File: config.mk
export PLATFORM = asap7
export DESIGN_NAME = exp_result_bcd_flat
export DESIGN_NICKNAME = d
export VERILOG_FILES = /design/src/rtl/exp_result_bcd_if.sv /design/src/rtl/exp_result_bcd.sv /design/src/flat_wrapper.sv
export SDC_FILE = /design/constraint.sdc
export NUM_CORES = 1
export LEC_CHECK = 0
export BUFFER_PORTS_ARGS = -buffer_cell BUFx2_ASAP7_75t_R
export CAP_MARGIN = 20
export CORE_MARGIN = 0.5
export CORE_UTILIZATION = 55
export CORNER = TC
export CTS_BUF_LIST = BUFx8_ASAP7_75t_R
export CTS_CLUSTER_DIAMETER = 30
export DETAILED_ROUTE_END_ITERATION = 7
export GPL_TIMING_DRIVEN = 0
export PLACE_DENSITY_LB_ADDON = 0.1
export SETUP_SLACK_MARGIN = 50.0
export SYNTH_ARGS = -nofsm -noshare
export SYNTH_HDL_FRONTEND = slang
export SYNTH_SLANG_ARGS = --single-unit
File: constraint.sdc
# times in ps, capacitances in fF
create_clock -name clk -period 350 [get_ports clk]
set_input_delay 52.5 -clock clk [delete_from_list [all_inputs] [get_ports clk]]
set_output_delay 52.5 -clock clk [all_outputs]
set_load 2 [all_outputs]
File: src/rtl/exp_result_bcd_if.sv
// rtl/exp_result_bcd_if.sv - handshake and result bundle for the exponential BCD converter
interface exp_result_bcd_if;
    logic        done;
    logic [1:0]  intpart;
    logic [15:0] fracpart;
    logic [3:0]  int_digit;
    logic [15:0] frac_digits;
    logic        busy;
    logic        valid;

    modport master (
        output done,
        output intpart,
        output fracpart,
        input  int_digit,
        input  frac_digits,
        input  busy,
        input  valid
    );

    modport slave (
        input  done,
        input  intpart,
        input  fracpart,
        output int_digit,
        output frac_digits,
        output busy,
        output valid
    );
endinterface

File: src/rtl/exp_result_bcd.sv
// rtl/exp_result_bcd.sv - converts an unsigned 2.16 exponential result into one integer and four fractional BCD digits
module exp_result_bcd (
    input  logic              clk,
    input  logic              rst,
    exp_result_bcd_if.slave   bus
);
    typedef enum logic [1:0] {
        IDLE   = 2'd0,
        CONV   = 2'd1,
        FINISH = 2'd2
    } state_t;

    state_t      state;
    logic        done_q;
    logic [1:0]  int_q;
    logic [15:0] rem_q;
    logic [2:0]  cnt;
    logic [15:0] digit_sr;

    logic [3:0]  int_digit_q;
    logic [15:0] frac_digits_q;
    logic        busy_q;
    logic        valid_q;

    logic        done_rise;
    logic [19:0] prod;

    // A held-high done only counts once; done_q is cleared in reset so a
    // done already high at release is seen as a fresh edge.
    assign done_rise = bus.done & ~done_q;

    // Remainder times ten: the carry out of bit 15 is the next decimal
    // digit (always 0..9 since rem < 65536), the low 16 bits the new remainder.
    assign prod = ({4'b0000, rem_q} << 3) + ({4'b0000, rem_q} << 1);

    // Conversion sequencer: capture, four digit steps, one settle edge, publish.
    always_ff @(posedge clk or negedge rst) begin
        if (!rst) begin
            state         <= IDLE;
            done_q        <= 1'b0;
            int_q         <= 2'b00;
            rem_q         <= 16'h0000;
            cnt           <= 3'd0;
            digit_sr      <= 16'h0000;
            int_digit_q   <= 4'h0;
            frac_digits_q <= 16'h0000;
            busy_q        <= 1'b0;
            valid_q       <= 1'b0;
        end else begin
            done_q  <= bus.done;
            valid_q <= 1'b0;
            case (state)
                IDLE: begin
                    if (done_rise) begin
                        int_q  <= bus.intpart;
                        rem_q  <= bus.fracpart;
                        cnt    <= 3'd0;
                        busy_q <= 1'b1;
                        state  <= CONV;
                    end
                end
                CONV: begin
                    // The edge that finds cnt at 4 does no arithmetic; it only
                    // hands over to FINISH, which places valid six edges after capture.
                    if (cnt == 3'd4) begin
                        state <= FINISH;
                    end else begin
                        digit_sr <= {digit_sr[11:0], prod[19:16]};
                        rem_q    <= prod[15:0];
                        cnt      <= cnt + 3'd1;
                    end
                end
                FINISH: begin
                    int_digit_q   <= {2'b00, int_q};
                    frac_digits_q <= digit_sr;
                    valid_q       <= 1'b1;
                    busy_q        <= 1'b0;
                    state         <= IDLE;
                end
                default: begin
                    state <= IDLE;
                end
            endcase
        end
    end

    assign bus.int_digit   = int_digit_q;
    assign bus.frac_digits = frac_digits_q;
    assign bus.busy        = busy_q;
    assign bus.valid       = valid_q;
endmodule

File: src/flat_wrapper.sv
// flat-port wrapper written by rule: the top's interface ports become plain ports
module exp_result_bcd_flat 
  (clk, rst, bus_done, bus_intpart, bus_fracpart, bus_int_digit, bus_frac_digits, bus_busy, bus_valid);
  exp_result_bcd_if bus_i ();
  input  logic clk;
  input  logic rst;
  input wire logic [$bits(bus_i.done)-1:0] bus_done;
  input wire logic [$bits(bus_i.intpart)-1:0] bus_intpart;
  input wire logic [$bits(bus_i.fracpart)-1:0] bus_fracpart;
  output wire logic [$bits(bus_i.int_digit)-1:0] bus_int_digit;
  output wire logic [$bits(bus_i.frac_digits)-1:0] bus_frac_digits;
  output wire logic [$bits(bus_i.busy)-1:0] bus_busy;
  output wire logic [$bits(bus_i.valid)-1:0] bus_valid;
  assign bus_i.done = bus_done;
  assign bus_i.intpart = bus_intpart;
  assign bus_i.fracpart = bus_fracpart;
  assign bus_int_digit = bus_i.int_digit;
  assign bus_frac_digits = bus_i.frac_digits;
  assign bus_busy = bus_i.busy;
  assign bus_valid = bus_i.valid;
  exp_result_bcd u_core (.clk(clk), .rst(rst), .bus(bus_i));
endmodule
== After elaboration in Yosys (flattened, before gate mapping) ==
Cells that the tools add are included.
Operators by class
  add/subtract/negate cells: 2
  equal/unequal tests: 6
  muxes and demuxes: 12
  bitwise gates (word level): 3
  reductions and logical operators: 8
Operators by type and width (count)
  2-to-1 mux 16 bit: 2
  one-hot mux 16 bit (2 select lines): 1
  adder 19 x 17 -> 20 bit: 1
  AND reduction 2 bit: 4
  2-to-1 mux 3 bit: 2
  one-hot mux 3 bit (2 select lines): 1
  2-to-1 mux 2 bit: 2
  != test 2 x 1 -> 1 bit, second input constant: 2
  one-hot mux 2 bit (2 select lines): 1
  nonzero test 2 bit: 2
  adder 3 x 1 -> 3 bit, second input constant: 1
  equality test 3 bit, second input constant: 1
  AND reduction 3 bit: 1
  equality test 2 x 1 -> 1 bit, second input constant: 1
  equality test 2 bit, second input constant: 1
  zero test 2 bit: 1
  2-to-1 mux 1 bit: 2
  != test 2 bit, second input constant: 1
  inverter 1 bit: 2
  one-hot mux 1 bit (2 select lines): 1
  bitwise AND 1 bit: 1
Storage, ports and cells
  register bits after elaboration: 60
  input port bits: 21
  output and inout bits: 22
  word-level logic and storage cells: 41

== Logic depth before layout (Yosys ltp) ==
Gate-level depths: netlist (run 1).
  depth after elaboration: 4
  depth in mapped cells: 9
  mapped depth without buffers: 8

== Least setup slack after synthesis (run 1) ==
OpenSTA, ideal clock, no wires.
  path kind: register to register
  start point: reg u_core.rem_q[2]
  end point: reg u_core.digit_sr[2]
  setup time: 19.8 ps
  data arrival time: 324.5 ps
  data required time: 330.2 ps
  path slack: 5.8 ps
  cell stages (with the launch flop): 10
  buffers on the path: 1
  clock period less this slack: 344.2 ps
  path through: DFFASRHQNx1 > BUFx2 > NOR2x1 > FAx1 > OR3x1 > AOI211x1 > OAI21x1 > AO221x1 > OR3x1 > OA211x2
On the way
  cells in the longest elaborated chain, start to end: 1
RTL lines
  start, declared: RTL line exp_result_bcd.sv:16  | logic [15:0] rem_q;
  start signal, assigned: RTL line exp_result_bcd.sv:56  | rem_q <= bus.fracpart;
  start signal, assigned: RTL line exp_result_bcd.sv:69  | rem_q <= prod[15:0];
  adder 19 x 17 -> 20 bit: RTL line exp_result_bcd.sv:34  | assign prod = ({4'b0000, rem_q} << 3) + ({4'b0000, rem_q} << 1);
  end signal, assigned: RTL line exp_result_bcd.sv:68  | digit_sr <= {digit_sr[11:0], prod[19:16]};
  end, declared: RTL line exp_result_bcd.sv:18  | logic [15:0] digit_sr;
No other way between the ends.
A chain may end at the register's enable or synchronous reset.

== Worst setup path after layout (run 1) ==
  start point: reg u_core.rem_q[2]
  end point: reg u_core.rem_q[11]
On the way
  cells in the longest elaborated chain, start to end: 3
RTL lines
  adder 19 x 17 -> 20 bit: RTL line exp_result_bcd.sv:34
  2-to-1 mux 16 bit: RTL line exp_result_bcd.sv:65  | if (cnt == 3'd4) begin
  one-hot mux 16 bit (2 select lines): RTL line exp_result_bcd.sv:52  | case (state)
No other way between the ends. The select of a mux whose other input is x is not followed.

==> impl_metrics.env, run 1 <==
export IMPL_clk_pin_slew_ps=15
export IMPL_netlist_area_leader_share_pct=41.1
export IMPL_ys_top_cells_by_count="DFFASRHQNx1 (60), INVx1 (44), OA21x2 (39)"
export IMPL_totalWireLength_um=1110
export IMPL_hold_path_class="in -> reg"
export IMPL_reg2reg_from="u_core.rem_q[2]$_DFFE_PN0P_"
export IMPL_synth_ff_type="DFFASRHQNx1"
export IMPL_cp_slowest_cell="DFFASRHQNx1"
export IMPL_nFillCells=530
export IMPL_ys_seq_area_share_pct=41.1
export IMPL_place_ws_ps=-8.67
export IMPL_gp_congestion=0.540
export IMPL_finalWorstSetupSlack_ps=1.35
export IMPL_finish_utilization_pct=70.1
export IMPL_cts_made_buffers=9
export IMPL_ant_nets=0
export IMPL_drc=0
export IMPL_hpwl_um=781
export IMPL_final_cell_area_um2=67.7
export IMPL_die_y_um=11.0
export IMPL_use_m3_pct=24.8
export IMPL_hold_ws_ps=19.8
export IMPL_dr_pass1_iters=2
export IMPL_syn_cell_area_um2=55.3
export IMPL_synth_top_cells_by_area="DFFASRHQNx1 (41%), OA21x2 (7.2%), AO21x1 (5.7%)"
export IMPL_clock_path_buffers=2
export IMPL_path_cells="BUFx6f, NOR2x2, FAx1, OR3x1, AOI211x1, BUFx3, OAI22x1, OA21x2, AND4x1, OR3x1"
export IMPL_worstSetupPathType="reg -> reg"
export IMPL_startpoint="u_core.rem_q[2]$_DFFE_PN0P_"
export IMPL_finalCriticalPeriod_ps=349
export IMPL_start_util_pct=57.2
export IMPL_path_common_cell="OR3x1"
export IMPL_layout_drive_gt1_share_pct=39.6
export IMPL_stdcell_count=608
export IMPL_grt_pass1_wl_um=1790
export IMPL_startpoint_type="flop"
export IMPL_end_kind="flop"
export IMPL_multi_input_area_um2=28.2
export IMPL_grt_most_used_layer="M2"
export IMPL_cp_num_cells=10
export IMPL_synth_seq_cells=60
export IMPL_fin_setup_tns_ps=0
export IMPL_synthCells=401
export IMPL_final_seq_area_um2=22.7
export IMPL_period_share_pct=99.6
export IMPL_cts_root_buf="BUFx8"
export IMPL_grt_pass1_vias=3730
export IMPL_cts_tree="done"
export IMPL_first_iter_violations=97
export IMPL_cp_arrival_ps=383
export IMPL_finalPower_mw=1.70
export IMPL_synth_largest_area_cell="DFFASRHQNx1"
export IMPL_die_area_um2=122
export IMPL_status="finished, final reports clean"
export IMPL_worst_path_buf_inv=2
export IMPL_synth_most_common_cell="DFFASRHQNx1"
export IMPL_postPlaceCellArea_um2=63.1
export IMPL_worst_path_largest_cell_delay_ps=59
export IMPL_slew_viol_final=0
export IMPL_area_delta_synth_final_pct=22.4
export IMPL_die_x_um=11.0
export IMPL_rr_worst_depth=10
export IMPL_finalHoldViolations=0
export IMPL_reg2reg_setup_slack_ps=1
export IMPL_grt_overflow=0
export IMPL_relSlewSlack_pct=10.7
export IMPL_drv_cap=0
export IMPL_ys_warnings_count=1
export IMPL_dp_cells=573
export IMPL_worstPathMaxFanout=5
export IMPL_insertion_delay_ps=53
export IMPL_core_area_um2=96.6
export IMPL_p_leak_nw=48.8
export IMPL_drt_vias_per_instance=6.84
export IMPL_avgSynthCellArea_um2=0.138
export IMPL_powerDensity_mw_per_mm2=25100
export IMPL_grtUsagem4_pct=3.49
export IMPL_peakVddDrop_v=0.00751
export IMPL_cp_required_ps=384
export IMPL_vias=4158
export IMPL_worstReg2RegEnd="u_core.rem_q[11]$_DFFE_PN0P_"
export IMPL_cp_endpoint="u_core.rem_q[11]$_DFFE_PN0P_"
export IMPL_io_buffer_count=40
export IMPL_row_count=36
export IMPL_nNetsFinal=554
export IMPL_setup_viol=0
export IMPL_diodes=0
export IMPL_crit_family="compound AO/OA/AOI/OAI gates"
export IMPL_clock_sinks=60
export IMPL_cts_max_level=3
export IMPL_grt_max_degree=61
export IMPL_synth_async_sr_flop_share_pct=100
export IMPL_wl_per_cell_um=1.83
export IMPL_rsz0062_at_grt="true"
export IMPL_ios=43
export IMPL_yosysUniqueCellTypes=40
export IMPL_fmax_mhz=2870
export IMPL_use_m2_pct=25.8
export IMPL_finClkSkew_ps=3.61
export IMPL_grt_usage_pct=11.6
export IMPL_worst_pin_slew_ps=286
==> cells by family after synthesis <==
family	after synthesis	synth area share (%)
AO/OA/AOI/OAI	133	26.3
adder cells (fa/ha/maj)	4	1.08
flip-flops	60	41.1
XOR/XNOR	21	6.12
buffers and inverters	76	8.12
other	2	0.158
AND/OR/NAND/NOR	105	17.0
==> layout by cell type, fill, tap and decap left out, types with 4 or more instances in the layout <==
cell type and instances:
AND2x2 20, AND3x1 11, AO21x1 36, AO221x1 5
AO32x1 8, AOI21x1 18, BUFx2 57, BUFx3 21
BUFx6f 7, BUFx8 11, DFFASRHQNx1 60, INVx1 43
INVx2 6, NAND2x1 30, NOR2x1 8, OA211x2 9
OA21x2 39, OAI21x1 5, OR2x2 4, OR3x1 22
TIEHIx1 60, XNOR2x2 13, XOR2x2 7
==> state kept, by name (all words and copies together) (netlist names) <==
| name | cells |
|---|---|
| u_core.bus.frac_digits | 16 |
| u_core.digit_sr | 16 |
| u_core.rem_q | 16 |
| u_core.cnt | 3 |
| u_core.bus.int_digit | 2 |
| u_core.int_q | 2 |
| u_core.state | 2 |
| u_core.bus.busy | 1 |
| u_core.bus.valid | 1 |
| u_core.done_q | 1 |
==> worst register-to-register path, stage delays in order (launching register included) <==
cell	delay [ps]
DFFASRHQNx1	59
BUFx6f	21
NOR2x2	12
FAx1	46
OR3x1	28
AOI211x1	29
BUFx3	29
OAI22x1	25
OA21x2	34
AND4x1	31
OR3x1	16
==> worst min path at each step <==
| stage | slack, ps | from | end | depth (start not counted) |
|---|---|---|---|---|
| after floorplan | 31 | rst | u_core.bus.busy$_DFFE_PN0P_ | 0 |
| after global placement | 59 | bus_done | u_core.done_q$_DFF_PN0_ | 1 |
| after detailed placement | 59 | bus_done | u_core.done_q$_DFF_PN0_ | 1 |
| after CTS | 1 | bus_done | u_core.done_q$_DFF_PN0_ | 1 |
| after global routing | 17 | bus_done | u_core.done_q$_DFF_PN0_ | 2 |
| final | 20 | bus_done | u_core.done_q$_DFF_PN0_ | 2 |
==> area by class of cell <==
type	count	area share (%)
Inverter	48	3.23
Multi-Input combinational cell	263	41.7
Clock inverter	4	0.431
Tap cell	72	3.10
Clock buffer	11	2.84
Sequential cell	60	33.6
Timing Repair Buffer	60	7.30
Tie cell	62	4.01
Buffer	28	3.79
==> power breakdown <==
group | switching, mW | total [mW] | internal [mW]
Sequential | 0.0782 | 0.426 | 0.348
Combinational | 0.516 | 1.08 | 0.569
Clock | 0.0781 | 0.188 | 0.110
Total | 0.672 | 1.70 | 1.03
==> per-layer routing <==
layer | up-vias | wire [µm]
M1 | 1551 | -
M4 | 30 | 131
M2 | 2283 | 372
M5 | 0 | 18
M6 | 0 | 0
M3 | 294 | 590
M7 | - | 0
==> repair_timing <==
action / CTS / global route
setup buffers: 14 / 5
hold buffers: 0 / 1
gates resized for setup: 9 / 4
endpoints found under the setup margin: 17 / 15
pin swaps: 13 / 17
hold endpoints to repair: 0 / 1
No activity file was read; power rests on OpenSTA's default activity.
==> run 2, diff against run 1 <==
--- a/config.mk
+++ b/config.mk
@@ -8,7 +8,7 @@
 export BUFFER_PORTS_ARGS = -buffer_cell BUFx2_ASAP7_75t_R
 export CAP_MARGIN = 20
 export CORE_MARGIN = 0.5
-export CORE_UTILIZATION = 55
+export CORE_UTILIZATION = 60
 export CORNER = TC
 export CTS_BUF_LIST = BUFx8_ASAP7_75t_R
 export CTS_CLUSTER_DIAMETER = 30
==> constraint.sdc (replaced) <==
# times in ps, capacitances in fF
create_clock -name clk -period 400 [get_ports clk]
set_input_delay 60 -clock clk [delete_from_list [all_inputs] [get_ports clk]]
set_output_delay 60 -clock clk [all_outputs]
set_load 2 [all_outputs]
==> impl_metrics.env, run 2 (same netlist as run 1, synthesis figures left out) <==
export IMPL_dp_cells=571
export IMPL_grt_pass1_vias=3693
export IMPL_vias=4161
export IMPL_layout_drive_gt1_share_pct=38.2
export IMPL_finalWorstSetupSlack_ps=58.3
export IMPL_core_area_um2=90.3
export IMPL_seq_power_share_pct=25.9
export IMPL_postPlaceCellArea_um2=62.9
export IMPL_stdcell_count=601
export IMPL_gp_congestion=0.537
export IMPL_fin_setup_tns_ps=0
export IMPL_period_share_pct=85.4
export IMPL_ant_nets=0
export IMPL_drv_cap=0
export IMPL_grt_max_degree=61
export IMPL_drc=0
export IMPL_finalPower_mw=1.45
export IMPL_nFillCells=467
export IMPL_grt_overflow=0
export IMPL_totalWireLength_um=1110
export IMPL_grt_usage_pct=12.6
export IMPL_clk_pin_slew_ps=15
export IMPL_drt_vias_per_instance=6.92
export IMPL_power_frac_comb_pct=63.7
export IMPL_clock_sinks=60
export IMPL_cts_tree="done"
export IMPL_worstPathMaxFanout=8
export IMPL_rsz0062_at_grt="false"
export IMPL_grt_pass1_wl_um=1780
export IMPL_hpwl_um=791
export IMPL_p_sw_uw=586
export IMPL_multi_input_area_um2=28.0
export IMPL_finalHoldViolations=0
export IMPL_p_leak_nw=46.3
export IMPL_cp_required_ps=445
export IMPL_slew_viol_final=0
export IMPL_start_util_pct=61.2
export IMPL_setup_viol=0
export IMPL_diodes=0
export IMPL_peakVddDrop_v=0.00604
export IMPL_p_clk_share_pct=10.3
export IMPL_die_area_um2=112
export IMPL_ios=43
export IMPL_cts_max_level=3
export IMPL_powerDensity_mw_per_mm2=21900
export IMPL_intPower_uw=864
export IMPL_finClkSkew_ps=3.23
export IMPL_relSlewSlack_pct=8.65
export IMPL_worst_pin_slew_ps=292
export IMPL_nNetsFinal=548
export IMPL_final_seq_area_um2=22.7
export IMPL_area_delta_synth_final_pct=19.8
export IMPL_status="finished, final reports clean"
export IMPL_cp_arrival_ps=386
export IMPL_first_iter_violations=101
export IMPL_fmax_mhz=2930
export IMPL_hold_path_class="in -> reg"
export IMPL_finalCriticalPeriod_ps=342
export IMPL_cts_made_buffers=9
export IMPL_place_ws_ps=17.6
export IMPL_io_buffer_count=40
export IMPL_row_count=35
export IMPL_die_y_um=10.6
export IMPL_cts_root_buf="BUFx8"
export IMPL_layout_common_cells="DFFASRHQNx1 (60), TIEHIx1 (60), BUFx2 (56), INVx1 (45), OA21x2 (39)"
export IMPL_final_cell_area_um2=66.3
export IMPL_startpoint_type="flop"
export IMPL_insertion_delay_ps=52
export IMPL_wl_per_cell_um=1.85
export IMPL_worstSetupPathType="reg -> reg"
export IMPL_dr_pass1_iters=3
export IMPL_die_x_um=10.6
export IMPL_switching_share_pct=40.4
export IMPL_end_kind="flop"
export IMPL_clock_path_buffers=2
run 2: changes by cell type in the layout (fill, tap and decap cells not counted), sizes merged:
cell,previous run,this run
BUF,99,91
INV,52,55
run 2: stage by stage:
stage                     hold WS (ps)  utilization, %
final                             9.97            73.3
after global routing              8.10            73.3
after CTS                         9.74            72.3
after detailed placement          60.5            69.6
after global placement            60.0            69.6
after floorplan                   38.8               -
run 2: final cells by class:
cell class | count | area share (%)
Multi-Input combinational cell | 263 | 42.2
Sequential cell | 60 | 34.3
Timing Repair Buffer | 54 | 6.25
Tie cell | 62 | 4.09
Buffer | 28 | 3.74
Inverter | 48 | 3.28
Tap cell | 70 | 3.08
Clock buffer | 9 | 2.38
Clock inverter | 7 | 0.638
run 2: repair_timing:
item,4_1_cts,5_1_grt
pin swaps,3,4
gates resized for setup,5,1
endpoints found under the setup margin,7,4
endpoints found under the hold margin,0,0
hold buffers,0,0
setup buffers,4,10
run 2: critical path: stages, from the launching register on:
cell and delay (ps):
DFFASRHQNx1 62, BUFx6f 26, INVx1 15, FAx1 29, OR3x1 37, AOI211x1 23, OAI21x1 21, AO221x1 42
OR3x1 38, OA211x2 39
run 2: power groups by stage:
stage	Combinational (mW)	Sequential, mW	Clock [mW]
2_1_floorplan	0.766	0.368	0
3_3_place_gp	0.865	0.377	0
3_5_place_dp	0.877	0.380	0
4_1_cts	0.894	0.375	0.151
5_1_grt	0.961	0.381	0.157
6_report	0.924	0.376	0.150
run 2: final timing paths:
kind,start,to,slack [ps],cells after the start
max,u_core.rem_q[1]$_DFFE_PN0P_,u_core.digit_sr[2]$_DFFE_PN0P_,58,9
min,bus_done,u_core.done_q$_DFF_PN0_,10,1
max reg2reg,u_core.rem_q[1]$_DFFE_PN0P_,u_core.digit_sr[2]$_DFFE_PN0P_,58,9
min reg2reg,u_core.digit_sr[13]$_DFFE_PN0P_,u_core.digit_sr[13]$_DFFE_PN0P_,60,1
max in group asynchronous,rst,u_core.digit_sr[4]$_DFFE_PN0P_,277,1
min in group asynchronous,rst,u_core.rem_q[0]$_DFFE_PN0P_,51,1
run 2: routing by layer:
metal / global-route usage, % / vias to the layer above / wire (µm)
M7: 0 / - / 0
M6: 0 / 0 / 0
M5: 2.52 / 0 / 19
M4: 2.73 / 32 / 122
M3: 28.3 / 310 / 610
M2: 27.8 / 2279 / 359
M1: - / 1540 / -
==> run 3, diff against run 2 <==
--- a/config.mk
+++ b/config.mk
@@ -5,6 +5,7 @@
 export SDC_FILE = /design/constraint.sdc
 export NUM_CORES = 1
 export LEC_CHECK = 0
+export ABC_AREA = 1
 export BUFFER_PORTS_ARGS = -buffer_cell BUFx2_ASAP7_75t_R
 export CAP_MARGIN = 20
 export CORE_MARGIN = 0.5
==> impl_metrics.env, run 3 <==
export IMPL_slew_viol_final=0
export IMPL_netlist_area_leader_share_pct=39.3
export IMPL_finClkSkew_ps=3.57
export IMPL_stdcell_count=626
export IMPL_syn_cell_area_um2=57.9
export IMPL_worst_path_buf_inv=2
export IMPL_worst_pin_slew_ps=267
export IMPL_holdPathStages=1
export IMPL_drt_vias_per_instance=6.23
export IMPL_hpwl_um=728
export IMPL_worstPathMaxFanout=6
export IMPL_path_common_cell="NAND2x1"
export IMPL_grt_max_degree=61
export IMPL_synth_most_common_cell="INVx1"
export IMPL_layout_common_cells="INVx1 (72), NOR2x1 (60), DFFASRHQNx1 (60), TIEHIx1 (60), AO21x1 (51)"
export IMPL_die_area_um2=117
export IMPL_synth_seq_cells=60
export IMPL_crit_family="simple AND/OR/NAND/NOR gates"
export IMPL_worstReg2RegEnd="u_core.rem_q[15]$_DFFE_PN0P_"
export IMPL_end_kind="flop"
export IMPL_hold_path_class="in -> reg"
export IMPL_insertion_delay_ps=53
export IMPL_setup_viol=0
export IMPL_totalWireLength_um=962
export IMPL_finalHoldViolations=0
export IMPL_cts_made_buffers=9
export IMPL_ys_top_cells_by_count="INVx1 (72), DFFASRHQNx1 (60), NOR2x1 (60)"
export IMPL_min_from="bus_done"
export IMPL_worstSetupPathType="reg -> reg"
export IMPL_relSlewSlack_pct=16.6
export IMPL_period_share_pct=81.2
export IMPL_cts_hold_buf=0
export IMPL_dp_cells=610
export IMPL_startpoint_type="flop"
export IMPL_io_buffer_count=40
export IMPL_diodes=0
export IMPL_reg2reg_from="u_core.rem_q[2]$_DFFE_PN0P_"
export IMPL_fin_setup_tns_ps=0
export IMPL_drv_cap=0
export IMPL_cp_required_ps=433
export IMPL_layout_drive_gt1_share_pct=24.4
export IMPL_grt_pass1_vias=3586
export IMPL_place_ws_ps=78.3
export IMPL_wl_per_cell_um=1.54
export IMPL_ys_seq_area_share_pct=39.3
export IMPL_cp_slowest_cell="DFFASRHQNx1"
export IMPL_cts_root_buf="BUFx8"
export IMPL_cts_max_level=3
export IMPL_row_count=36
export IMPL_gp_congestion=0.550
export IMPL_synth_async_sr_flop_share_pct=100
export IMPL_hold_ws_ps=12.4
export IMPL_core_area_um2=95.0
export IMPL_clock_sinks=60
export IMPL_postCtsSetupRepairBufs=0
export IMPL_worst_path_largest_cell_delay_ps=55
export IMPL_status="finished, final reports clean"
export IMPL_grt_usage_pct=11.0
export IMPL_cp_arrival_ps=358
export IMPL_grt_pass1_wl_um=1610
export IMPL_grt_overflow=0
export IMPL_yosysUniqueCellTypes=34
export IMPL_first_iter_violations=81
export IMPL_avgSynthCellArea_um2=0.132
export IMPL_clk_pin_slew_ps=16
export IMPL_ant_nets=0
export IMPL_ys_warnings_count=1
export IMPL_fmax_mhz=3080
export IMPL_die_x_um=10.8
export IMPL_finalWorstSetupSlack_ps=75.4
export IMPL_vias=3900
export IMPL_ctsResizeCount=0
export IMPL_synth_top_cells_by_area="DFFASRHQNx1 (39%), NOR2x1 (9.1%), AO21x1 (7.7%)"
export IMPL_cts_tree="done"
export IMPL_die_y_um=10.8
export IMPL_hold_end="u_core.done_q$_DFF_PN0_"
export IMPL_rr_worst_depth=11
export IMPL_rsz0062_at_grt="false"
export IMPL_clock_path_buffers=2
export IMPL_synth_ff_type="DFFASRHQNx1"
export IMPL_layout_commonest_cell="INVx1"
export IMPL_nNetsFinal=571
export IMPL_finalCriticalPeriod_ps=325
export IMPL_synthCells=438
export IMPL_path_cells="BUFx3, NOR2x1, FAx1, INVx1, NAND2x1, OAI21x1, NAND3x1, NAND2x1, NAND2x1, AOI21x1, OAI21x1"
export IMPL_area_delta_synth_final_pct=17.0
export IMPL_ios=43
export IMPL_reg2reg_setup_slack_ps=75
export IMPL_start_util_pct=60.9
export IMPL_drc=0
export IMPL_synth_largest_area_cell="DFFASRHQNx1"
export IMPL_dr_pass1_iters=5
[run 3: area by class of cell]
cell class / count / area (µm²)
plain buffers: 24 / 2.52
clock buffers: 10 / 1.75
clock inverters: 6 / 0.467
fillers: 508 / 27.3
inverters: 74 / 3.27
multi-input cells: 278 / 29.3
flip-flops and latches: 60 / 22.7
well taps: 72 / 2.10
tie cells: 62 / 2.71
repair buffers: 40 / 2.92
[run 3: metrics by stage]
| step | utilization (%) | area, µm² |
|---|---|---|
| floorplan | - | 60.5 |
| global placement | 69.0 | 65.5 |
| detailed placement | 69.0 | 65.5 |
| CTS | 71.3 | 67.8 |
| global route | 71.3 | 67.8 |
| finish | 71.3 | 67.8 |
[run 3: cells by family after synthesis]
| family | count (synthesis) | synth area share, % |
|---|---|---|
| xor+xnor | 20 | 5.57 |
| flops | 60 | 39.3 |
| buf+inv | 98 | 10.0 |
| other cells | 2 | 0.151 |
| fa+ha+maj | 5 | 1.26 |
| simple gates | 128 | 21.1 |
| compound gates | 125 | 22.6 |
[run 3: worst max path at each step]
stage                                start                           end  slack, ps  cells after the start
5_1_grt        u_core.rem_q[2]$_DFFE_PN0P_  u_core.rem_q[15]$_DFFE_PN0P_         61                     11
4_1_cts        u_core.rem_q[2]$_DFFE_PN0P_  u_core.rem_q[15]$_DFFE_PN0P_         78                     11
6_report       u_core.rem_q[2]$_DFFE_PN0P_  u_core.rem_q[15]$_DFFE_PN0P_         75                     11
2_1_floorplan  u_core.rem_q[2]$_DFFE_PN0P_  u_core.rem_q[15]$_DFFE_PN0P_        100                     11
3_3_place_gp   u_core.rem_q[2]$_DFFE_PN0P_  u_core.rem_q[15]$_DFFE_PN0P_         80                     11
3_5_place_dp   u_core.rem_q[2]$_DFFE_PN0P_  u_core.rem_q[15]$_DFFE_PN0P_         78                     11
[run 3: metal layers]
layer / GRT usage, % / routed length (µm) / vias up
M1: - / - / 1522
M2: 24.8 / 351 / 2177
M3: 23.6 / 526 / 166
M4: 1.89 / 62 / 35
M5: 2.92 / 21 / 0
M6: 0 / 0 / 0
M7: 0 / 0 / -
Power of run 3 is left out: the tool's default activity adds up to more than one toggle a clock period on the data nets, which glitch-free logic cannot reach.
